`src/rtl/mem_port_arbiter_if.sv`:
```
// Bus bundle for mem_port_arbiter: both requester ports plus the 16-bit
// system memory port. The arbiter takes the slave view; whatever drives the
// requests and models the memory takes the master view.
interface mem_port_arbiter_if #(
    parameter int AW = 16,
    parameter int DW = 16
);
    // core requester
    logic          C_Req;
    logic [3:0]    C_Len;
    logic          C_RD;
    logic          C_WR;
    logic [AW-1:0] C_Addr;
    logic [DW-1:0] C_WData;
    logic          C_Gnt;
    logic          C_RValid;
    logic [DW-1:0] C_RData;
    logic          C_Done;
    // DMA requester
    logic          D_Req;
    logic [3:0]    D_Len;
    logic          D_RD;
    logic          D_WR;
    logic [AW-1:0] D_Addr;
    logic [DW-1:0] D_WData;
    logic          D_Gnt;
    logic          D_RValid;
    logic [DW-1:0] D_RData;
    logic          D_Done;
    // memory port and status
    logic          To_Err;
    logic [AW-1:0] Addr;
    logic          RD;
    logic          WR;
    logic [DW-1:0] DataOut;
    logic [DW-1:0] DataIn;

    modport slave (
        input  C_Req, C_Len, C_RD, C_WR, C_Addr, C_WData,
        input  D_Req, D_Len, D_RD, D_WR, D_Addr, D_WData,
        input  DataIn,
        output C_Gnt, C_RValid, C_RData, C_Done,
        output D_Gnt, D_RValid, D_RData, D_Done,
        output To_Err, Addr, RD, WR, DataOut
    );

    modport master (
        output C_Req, C_Len, C_RD, C_WR, C_Addr, C_WData,
        output D_Req, D_Len, D_RD, D_WR, D_Addr, D_WData,
        output DataIn,
        input  C_Gnt, C_RValid, C_RData, C_Done,
        input  D_Gnt, D_RValid, D_RData, D_Done,
        input  To_Err, Addr, RD, WR, DataOut
    );
endinterface

```
`src/rtl/mem_port_arbiter.sv`:
```
// mem_port_arbiter: round-robin burst arbiter between the CVP14 core and the
// DMA loader for the shared 16-bit memory port. Whole bursts (1..16 beats)
// are granted; each accepted beat is registered onto Addr/RD/WR/DataOut and
// read data comes back to the beat's owner two cycles after the beat.
// Optional grant watchdog: define ARB_TIMEOUT_EN to revoke a grant after
// TIMEOUT consecutive idle cycles (pulses To_Err with Done).
module mem_port_arbiter #(
    parameter int AW      = 16,
    parameter int DW      = 16,
    parameter int TIMEOUT = 32
) (
    input logic              Clk1,
    input logic              Reset,
    mem_port_arbiter_if.slave bus
);
    typedef enum logic [1:0] {
        IDLE  = 2'd0,
        GNT_C = 2'd1,
        GNT_D = 2'd2,
        DRAIN = 2'd3
    } state_t;

    state_t        state_reg;
    state_t        state_next;
    logic          owner_reg;       // 0 = core, 1 = DMA; doubles as last_owner
    logic [3:0]    len_reg;
    logic [3:0]    cnt_reg;
    logic [AW-1:0] addr_reg;
    logic          rd_reg;
    logic          wr_reg;
    logic [DW-1:0] dout_reg;
    logic          beat_owner_reg;  // owner of the access currently on the port
    logic          c_rvalid_reg;
    logic          d_rvalid_reg;

    logic          sel_req;
    logic          sel_rd;
    logic          sel_wr;
    logic [AW-1:0] sel_addr;
    logic [DW-1:0] sel_wdata;
    logic          in_gnt;
    logic          beat;
    logic          last_beat;
    logic          grant_c;
    logic          grant_d;
    logic          timeout_hit;

    // Steer the current owner's request signals; the other side is ignored.
    always_comb begin
        sel_req   = bus.C_Req;
        sel_rd    = bus.C_RD;
        sel_wr    = bus.C_WR;
        sel_addr  = bus.C_Addr;
        sel_wdata = bus.C_WData;
        if (owner_reg) begin
            sel_req   = bus.D_Req;
            sel_rd    = bus.D_RD;
            sel_wr    = bus.D_WR;
            sel_addr  = bus.D_Addr;
            sel_wdata = bus.D_WData;
        end
    end

    assign in_gnt    = (state_reg == GNT_C) || (state_reg == GNT_D);
    // A Req drop wins over a strobe in the same cycle: no beat is taken.
    assign beat      = in_gnt && sel_req && (sel_rd || sel_wr);
    assign last_beat = beat && (cnt_reg == len_reg);

`ifdef ARB_TIMEOUT_EN
    logic [31:0] idle_reg;
    logic        to_err_reg;

    assign timeout_hit = in_gnt && sel_req && !beat && (idle_reg == 32'(TIMEOUT - 1));

    // Count consecutive idle cycles of a grant; flag a revoke for the DRAIN cycle.
    always_ff @(posedge Clk1 or negedge Reset) begin
        if (!Reset) begin
            idle_reg   <= 32'd0;
            to_err_reg <= 1'b0;
        end else begin
            to_err_reg <= timeout_hit;
            if (!in_gnt || beat) begin
                idle_reg <= 32'd0;
            end else begin
                idle_reg <= idle_reg + 32'd1;
            end
        end
    end

    assign bus.To_Err = to_err_reg;
`else
    // Without the watchdog a grant lasts until its last beat or a Req drop.
    logic unused_timeout;
    assign unused_timeout = ^TIMEOUT;
    assign timeout_hit    = 1'b0;
    assign bus.To_Err     = 1'b0;
`endif

    // Next-state: round-robin on ties (the requester that was not last owner wins).
    always_comb begin
        state_next = state_reg;
        grant_c    = 1'b0;
        grant_d    = 1'b0;
        case (state_reg)
            IDLE: begin
                if (bus.C_Req && (!bus.D_Req || owner_reg)) begin
                    state_next = GNT_C;
                    grant_c    = 1'b1;
                end else if (bus.D_Req) begin
                    state_next = GNT_D;
                    grant_d    = 1'b1;
                end
            end
            GNT_C, GNT_D: begin
                if (!sel_req || last_beat || timeout_hit) begin
                    state_next = DRAIN;
                end
            end
            DRAIN: begin
                state_next = IDLE;
            end
            default: begin
                state_next = IDLE;
            end
        endcase
    end

    // State, owner, burst length and beat counter.
    always_ff @(posedge Clk1 or negedge Reset) begin
        if (!Reset) begin
            state_reg <= IDLE;
            owner_reg <= 1'b1;
            len_reg   <= 4'd0;
            cnt_reg   <= 4'd0;
        end else begin
            state_reg <= state_next;
            if (grant_c || grant_d) begin
                owner_reg <= grant_d;
                len_reg   <= grant_d ? bus.D_Len : bus.C_Len;
                cnt_reg   <= 4'd0;
            end else if (beat) begin
                cnt_reg <= cnt_reg + 4'd1;
            end
        end
    end

    // Register each beat onto the memory port; address and data hold between beats.
    always_ff @(posedge Clk1 or negedge Reset) begin
        if (!Reset) begin
            addr_reg       <= '0;
            rd_reg         <= 1'b0;
            wr_reg         <= 1'b0;
            dout_reg       <= '0;
            beat_owner_reg <= 1'b0;
        end else begin
            rd_reg <= beat && sel_rd && !sel_wr;
            wr_reg <= beat && sel_wr;
            if (beat) begin
                addr_reg       <= sel_addr;
                dout_reg       <= sel_wdata;
                beat_owner_reg <= owner_reg;
            end
        end
    end

    // Read data is valid the cycle after RD; route the valid to that beat's owner.
    always_ff @(posedge Clk1 or negedge Reset) begin
        if (!Reset) begin
            c_rvalid_reg <= 1'b0;
            d_rvalid_reg <= 1'b0;
        end else begin
            c_rvalid_reg <= rd_reg && !beat_owner_reg;
            d_rvalid_reg <= rd_reg && beat_owner_reg;
        end
    end

    assign bus.C_Gnt    = (state_reg == GNT_C);
    assign bus.D_Gnt    = (state_reg == GNT_D);
    assign bus.C_Done   = (state_reg == DRAIN) && !owner_reg;
    assign bus.D_Done   = (state_reg == DRAIN) && owner_reg;
    assign bus.C_RValid = c_rvalid_reg;
    assign bus.D_RValid = d_rvalid_reg;
    assign bus.C_RData  = bus.DataIn;
    assign bus.D_RData  = bus.DataIn;
    assign bus.Addr     = addr_reg;
    assign bus.RD       = rd_reg;
    assign bus.WR       = wr_reg;
    assign bus.DataOut  = dout_reg;
endmodule
```
`src/flat_wrapper.sv`:
```
// flat-port wrapper written by rule: the top's interface ports become plain ports
module mem_port_arbiter_flat 
#(
    parameter int AW      = 16,
    parameter int DW      = 16,
    parameter int TIMEOUT = 32
)
  (Clk1, Reset, bus_C_Req, bus_C_Len, bus_C_RD, bus_C_WR, bus_C_Addr, bus_C_WData, bus_D_Req, bus_D_Len, bus_D_RD, bus_D_WR, bus_D_Addr, bus_D_WData, bus_DataIn, bus_C_Gnt, bus_C_RValid, bus_C_RData, bus_C_Done, bus_D_Gnt, bus_D_RValid, bus_D_RData, bus_D_Done, bus_To_Err, bus_Addr, bus_RD, bus_WR, bus_DataOut);
  mem_port_arbiter_if #(.AW(AW), .DW(DW)) bus_i ();
  input logic Clk1;
  input logic Reset;
  input wire logic [$bits(bus_i.C_Req)-1:0] bus_C_Req;
  input wire logic [$bits(bus_i.C_Len)-1:0] bus_C_Len;
  input wire logic [$bits(bus_i.C_RD)-1:0] bus_C_RD;
  input wire logic [$bits(bus_i.C_WR)-1:0] bus_C_WR;
  input wire logic [$bits(bus_i.C_Addr)-1:0] bus_C_Addr;
  input wire logic [$bits(bus_i.C_WData)-1:0] bus_C_WData;
  input wire logic [$bits(bus_i.D_Req)-1:0] bus_D_Req;
  input wire logic [$bits(bus_i.D_Len)-1:0] bus_D_Len;
  input wire logic [$bits(bus_i.D_RD)-1:0] bus_D_RD;
  input wire logic [$bits(bus_i.D_WR)-1:0] bus_D_WR;
  input wire logic [$bits(bus_i.D_Addr)-1:0] bus_D_Addr;
  input wire logic [$bits(bus_i.D_WData)-1:0] bus_D_WData;
  input wire logic [$bits(bus_i.DataIn)-1:0] bus_DataIn;
  output wire logic [$bits(bus_i.C_Gnt)-1:0] bus_C_Gnt;
  output wire logic [$bits(bus_i.C_RValid)-1:0] bus_C_RValid;
  output wire logic [$bits(bus_i.C_RData)-1:0] bus_C_RData;
  output wire logic [$bits(bus_i.C_Done)-1:0] bus_C_Done;
  output wire logic [$bits(bus_i.D_Gnt)-1:0] bus_D_Gnt;
  output wire logic [$bits(bus_i.D_RValid)-1:0] bus_D_RValid;
  output wire logic [$bits(bus_i.D_RData)-1:0] bus_D_RData;
  output wire logic [$bits(bus_i.D_Done)-1:0] bus_D_Done;
  output wire logic [$bits(bus_i.To_Err)-1:0] bus_To_Err;
  output wire logic [$bits(bus_i.Addr)-1:0] bus_Addr;
  output wire logic [$bits(bus_i.RD)-1:0] bus_RD;
  output wire logic [$bits(bus_i.WR)-1:0] bus_WR;
  output wire logic [$bits(bus_i.DataOut)-1:0] bus_DataOut;
  assign bus_i.C_Req = bus_C_Req;
  assign bus_i.C_Len = bus_C_Len;
  assign bus_i.C_RD = bus_C_RD;
  assign bus_i.C_WR = bus_C_WR;
  assign bus_i.C_Addr = bus_C_Addr;
  assign bus_i.C_WData = bus_C_WData;
  assign bus_i.D_Req = bus_D_Req;
  assign bus_i.D_Len = bus_D_Len;
  assign bus_i.D_RD = bus_D_RD;
  assign bus_i.D_WR = bus_D_WR;
  assign bus_i.D_Addr = bus_D_Addr;
  assign bus_i.D_WData = bus_D_WData;
  assign bus_i.DataIn = bus_DataIn;
  assign bus_C_Gnt = bus_i.C_Gnt;
  assign bus_C_RValid = bus_i.C_RValid;
  assign bus_C_RData = bus_i.C_RData;
  assign bus_C_Done = bus_i.C_Done;
  assign bus_D_Gnt = bus_i.D_Gnt;
  assign bus_D_RValid = bus_i.D_RValid;
  assign bus_D_RData = bus_i.D_RData;
  assign bus_D_Done = bus_i.D_Done;
  assign bus_To_Err = bus_i.To_Err;
  assign bus_Addr = bus_i.Addr;
  assign bus_RD = bus_i.RD;
  assign bus_WR = bus_i.WR;
  assign bus_DataOut = bus_i.DataOut;
  mem_port_arbiter #(.AW(AW), .DW(DW), .TIMEOUT(TIMEOUT)) u_core (.Clk1(Clk1), .Reset(Reset), .bus(bus_i));
endmodule
```
`config.mk`:
```
export PLATFORM = asap7
export DESIGN_NAME = mem_port_arbiter_flat
export DESIGN_NICKNAME = d
export VERILOG_FILES = /design/src/rtl/mem_port_arbiter_if.sv /design/src/rtl/mem_port_arbiter.sv /design/src/flat_wrapper.sv
export SDC_FILE = /design/constraint.sdc
export NUM_CORES = 1
export LEC_CHECK = 0
export ABC_AREA = 1
export BUFFER_PORTS_ARGS = -buffer_cell BUFx2_ASAP7_75t_R
export CAP_MARGIN = 20
export CELL_PAD_IN_SITES_DETAIL_PLACEMENT = 0
export CELL_PAD_IN_SITES_GLOBAL_PLACEMENT = 1
export CORE_UTILIZATION = 32
export CORNER = TC
export DETAILED_ROUTE_END_ITERATION = 10
export MAX_ROUTING_LAYER = M5
export PLACE_DENSITY_LB_ADDON = 0.1
export SETUP_SLACK_MARGIN = 40.0
export SYNTH_ARGS = -nofsm -noshare
export SYNTH_HDL_FRONTEND = slang
export SYNTH_SLANG_ARGS = --single-unit
```
`constraint.sdc`:
```
# times in ps, capacitances in fF
create_clock -name Clk1 -period 280 [get_ports Clk1]
set_input_delay 28 -clock Clk1 [delete_from_list [all_inputs] [get_ports Clk1]]
set_output_delay 28 -clock Clk1 [all_outputs]
set_load 2 [all_outputs]
```
==> results of run 1 <==
-- cell usage in the layout (no fill, tap or decap), types with 4 or more instances in the layout --
cell           n
BUFx2        129
AO21x1        69
INVx1         48
DFFASRHQNx1   48
TIEHIx1       48
AND2x2        38
NOR2x2        32
BUFx3         27
NOR2x1        15
BUFx6f        12
OAI21x1        9
XOR2x2         6
NAND2x1        6
XNOR2x2        5
BUFx4          5
BUFx12f        5
NAND2x2        4
AND3x1         4
AOI21x1        4
-- final timing paths --
path,from,endpoint,slack (ps),depth (start not counted)
worst max-delay path,u_core.owner_reg,u_core.bus.DataOut[6],18,9
worst max register to register,u_core.owner_reg,u_core.bus.DataOut[6],18,9
worst min register to register,u_core.bus.RD,u_core.bus.D_RValid,53,1
min in group asynchronous,Reset,u_core.owner_reg,11,4
worst min-delay path,bus_D_Len[1],u_core.len_reg[1],2,4
max in group asynchronous,Reset,u_core.len_reg[1],201,5
-- final cells by class --
class                   count  area share, %
flip-flops and latches     48           29.0
clock buffers               7           1.26
well taps                  86           4.00
repair buffers            174           23.9
tie cells                  49           3.42
inverters                  54           4.02
multi-input cells         205           34.4
-- layer usage --
| metal | track usage [%] | wire length (µm) |
|---|---|---|
| M2 | 15.3 | 410 |
| M3 | 13.6 | 476 |
| M4 | 2.13 | 71 |
| M5 | 2.27 | 57 |
| M6 | - | 0 |
| M7 | - | 0 |
-- timing repair --
item | CTS | global route
hold buffers | 12 | 0
setup buffers | 14 | 6
endpoints found under the hold margin | 22 | 0
gates cloned | 7 | 0
resized for setup | 66 | 10
endpoints found under the setup margin | 46 | 47
pin swaps | 9 | 7
-- through the flow --
step	std cells	util, %	setup WS (ps)	hold WS, ps
6_report	623	46.1	18.2	1.86
3_3_place_gp	577	40.6	17.2	45.3
2_1_floorplan	404	-	8.95	1.33
4_1_cts	617	45.4	19.5	1.38
5_1_grt	623	46.1	9.49	0.978
3_5_place_dp	577	40.6	7.15	46.3
-- cells by family after synthesis --
logic type | after synthesis | synth area share, %
XOR/XNOR | 11 | 3.98
AO/OA/AOI/OAI | 86 | 18.4
AND/OR/NAND/NOR | 107 | 21.9
other | 2 | 0.197
buffers and inverters | 103 | 14.5
flip-flops | 48 | 41.1
-- worst max-delay path, stage by stage (launching register included) --
cell and delay (ps):
DFFASRHQNx1 73, BUFx6f 29, NAND2x2 11, OAI21x1 17, NOR2x2 18, NOR2x2 15
BUFx6f 25, BUFx12f 24, NOR2x2 11, AO21x1 16
-- power breakdown --
part | leakage (µW) | switching (µW) | internal [µW]
Clock | 0.000972 | 62.3 | 51.0
Combinational | 0.0382 | 470 | 556
Sequential | 0.00800 | 99.4 | 329
Total | 0.0472 | 632 | 935
==> metrics.txt, run 1 <==
die footprint 190 µm²; Antenna Violating Nets Remaining 0; CTS max path bufs 2; DRT Pass-1 Iters 2; drt wl/cell 1.63 µm; Initial DRC Count 81; most instantiated library cell after synthesis AO21x1; Pwr Total 1570 µW; largest area contributor in the netlist DFFASRHQNx1; # rows 43; nets@finish 633; outcome finished clean; final WL 1.02 mm; Mapped Area roughly 44 µm²; count of boundary I/O pins about 170; Core Area 136 µm²; Peak Freq 3820 MHz; DRC violation count after routing 0; maxcap violations 0; LEAKAGE 0.0472 µW; clock slew at reported path FFs 27 ps; first-pass GRT wire length 1.69 mm; worst skew pair latency 58 ps; Root Buffer BUFx4; Die Ht ~14 µm; Sink Count 48; Slew @ Worst Pin 84.1 ps; async set or reset register ratio after synthesis 100%; Pwr Density between 20000 and 25000 mW/mm²; Initial Utilization around a third; top post-synthesis cells by count 69 x AO21x1, 52 x INVx1, 48 x DFFASRHQNx1, 44 x BUFx2, 44 x NOR2x1; final setup fails 0; main area contributors after synthesis DFFASRHQNx1 41%, AO21x1 14%, NOR2x1 8.7%; routed vias 3504; Peak VDD IR 7.02 mV; Max H-tree Level 2; largest net degree at the start of global routing 26; cell area after layout ~63 µm²; Post-DP HPWL 763 µm; GRT overflow 0; Die Wd 13.8 µm; CP arrival around 300 ps; RSZ-0062 raised after global routing true; Slew headroom 73.7%; Synth Instances 357; share of the synthesized area in the top cell type 41.1%; TritonCTS Buffers 5; Synth Warn # 1; Total Neg Setup Slack 0 ps; GRT Overall Usage under 10%; worst path required time 321 ps; post-layout minimum cycle time about 260 ps; Synth Register Bits 48; register area 18.2 µm²; clock skew 3.93 ps; worst-path maximum fanout 8; Post-DP Area roughly 55 µm²; number of max-slew violations in the final report 0; Crit. End Element flip-flop; Synth cell types 27; Startpoint Class flip-flop; drt via density ~5.6; multi-input combinational cell area 21.6 µm²; register area share after synthesis 41.1%; Top FF cell, synth DFFASRHQNx1; syn avg cell area 0.124 µm²; Final Hold Fails 0; I/O Buffers 119; GPL Wtd Cong 0.572; fill count 790; Worst Hold Class in2reg; vias in the first global route 3447; worst setup path class reg2reg; P&R area growth vs syn 41.6%; Antenna Cells 0; Period Utilization, post-route 93.5%; share of layout cells above drive strength 1 51.2%; CTS tree built
Note: power is estimated with default switching activity, not from simulation.
==> inputs of run 2 (changes only) <==
--- a/config.mk
+++ b/config.mk
@@ -11,5 +11,5 @@
 export CELL_PAD_IN_SITES_DETAIL_PLACEMENT = 0
 export CELL_PAD_IN_SITES_GLOBAL_PLACEMENT = 1
-export CORE_UTILIZATION = 32
+export CORE_UTILIZATION = 35
 export CORNER = TC
 export DETAILED_ROUTE_END_ITERATION = 10
==> constraint.sdc (replaced) <==
# times in ps, capacitances in fF
create_clock -name Clk1 -period 250 [get_ports Clk1]
set_input_delay 37.5 -clock Clk1 [delete_from_list [all_inputs] [get_ports Clk1]]
set_output_delay 37.5 -clock Clk1 [all_outputs]
set_load 2 [all_outputs]
==> run 2 against run 1 <==
  * The flow now finishes with violations (negative setup slack)
  * Hold slack improved by 0.11 ps
  * Final area fell by 3.3%
  * Setup slack lost 38 ps
  * Register-to-register slack worse by 38 ps
  * Critical path depth fell by 1
  * Non-clock buffer count decreased by 5
  * Clock power rose by 12%
  * Highest routed layer unchanged
==> metrics.txt, run 2 (synthesized netlist as in run 1, its figures left out) <==
outcome finished with violations; failing checks negative setup slack; most frequent CP cell BUFx6f; top routing layer in use M5; Post-DP Area around 56 µm²; Die Ht 13.3 µm; nets@finish 627; Buf/Inv on CP 3; Crit. End Element flip-flop; Max H-tree Level 2; RSZ-0062 raised after global routing true; Slew @ Worst Pin 102 ps; CTS tree built; TritonCTS Buffers 5; worst path required time 292 ps; Pwr Total 1650 µW; worst setup path class reg2reg; Post-DP HPWL 754 µm; Core Area 124 µm²; cell area after layout 60.7 µm²; critical path's top delay family simple AND/OR/NAND/NOR gates; share of layout cells above drive strength 1 46.1%; largest net degree at the start of global routing 29; drt wl/cell 1.55 µm; maxcap violations 0; Initial Utilization 35.8%; fill count 745; fin util 49.0%; Pwr Density 27100 mW/mm²; count of boundary I/O pins 169; CP max stage delay approximately 65 ps; Root Buffer BUFx4; GRT overflow 0; FF-to-FF path depth 8; Final Hold Fails 0; clock skew 4.34 ps; DRC violation count after routing 0; first-pass GRT wire length 1.54 mm; GRT Overall Usage under 10%; Slew headroom between 60% and 70%; wire length on M4 76 µm; CP arrival about 310 ps; cell chain of the critical path BUFx3 > BUFx6f > AND2x4 > OAI21x1 > NOR2x2 > BUFx6f > OR3x1 > NAND2x2; Antenna Violating Nets Remaining 0; LEAKAGE 0.0452 µW; CTS max path bufs 2; Startpoint Class flip-flop; commonest cells after routing, fill and taps aside 121 x BUFx2, 68 x AO21x1, 48 x DFFASRHQNx1, 48 x TIEHIx1, 46 x INVx1; Worst path depth 8; vias in the first global route 3290; post-layout minimum cycle time approximately 270 ps; Peak VDD IR about 10 mV; Sink Count 48; most common cell after layout, fill and taps aside BUFx2; PnR worst setup slack -20.2 ps; Peak Freq around 3700 MHz; Worst Hold Class in2async; Initial DRC Count 45; routed vias 3351; drt via density 5.47; clock slew at reported path FFs 28 ps; P&R area growth vs syn 37.0%; final WL 950 µm; # rows 41; GPL Wtd Cong 0.543; final setup fails 40; Antenna Cells 0; wl on M2 about 380 µm; DRT Pass-1 Iters 3; number of max-slew violations in the final report 0; Die Wd between 10 and 15 µm; worst-path maximum fanout 4; die footprint 176 µm²; M3 Wirelength 421 µm; critical path's slowest cell DFFASRHQNx1; worst skew pair latency 58 ps; I/O Buffers ~120; hold_ws slightly below 2 ps; Period Utilization, post-route 108%
[run 2: path summary, 6_finish.rpt]
kind | to | slack [ps] | from
setup reg to reg | u_core.cnt_reg[3] | -20 | u_core.owner_reg
setup / recovery | u_core.cnt_reg[3] | -20 | u_core.owner_reg
min in group Clk1 | u_core.len_reg[3] | 8 | bus_D_Len[3]
hold reg to reg | u_core.bus.D_RValid | 63 | u_core.beat_owner_reg
hold / removal | u_core.bus.Addr[2] | 2 | Reset
max in group asynchronous | u_core.bus.DataOut[10] | 167 | Reset
[run 2: report_power, final]
group	internal (µW)	leakage (µW)	total [µW]	switching, µW
Clock	52.5	0.000964	126	73.6
Sequential	368	0.00800	453	85.2
Combinational	579	0.0362	1070	489
Total	999	0.0452	1650	647
[run 2: area by class of cell]
type                    count  area (µm²)  area share, %
tie cells                  49        2.14           3.53
repair buffers            169        14.3           23.6
well taps                  82        2.39           3.94
flip-flops and latches     48        18.2           30.0
clock inverters             1       0.102          0.168
multi-input cells         204        20.2           33.3
clock buffers               6       0.685           1.13
inverters                  54        2.65           4.37
[run 2: through the flow]
step | std cells | worst slack (ps) | setup TNS, ps
after global routing | 613 | -26.5 | -758
after global placement | 579 | -15.3 | -463
after floorplan | 404 | -21.0 | -215
final | 613 | -20.2 | -493
after CTS | 602 | -19.1 | -445
after detailed placement | 579 | -17.6 | -565
[run 2: per-layer routing]
layer,GRT usage [%],vias to the layer above
M4,2.52,127
M5,2.66,0
M2,15.2,1691
M7,-,-
M6,-,0
M3,12.4,166
M1,-,1367
[run 2: what timing repair did]
item | in CTS | in global routing
endpoints found under the hold margin | 23 | 0
endpoints found under the setup margin | 49 | 51
gates resized for setup | 22 | 17
hold buffers | 6 | 0
pin swaps | 7 | 10
setup buffers | 10 | 11
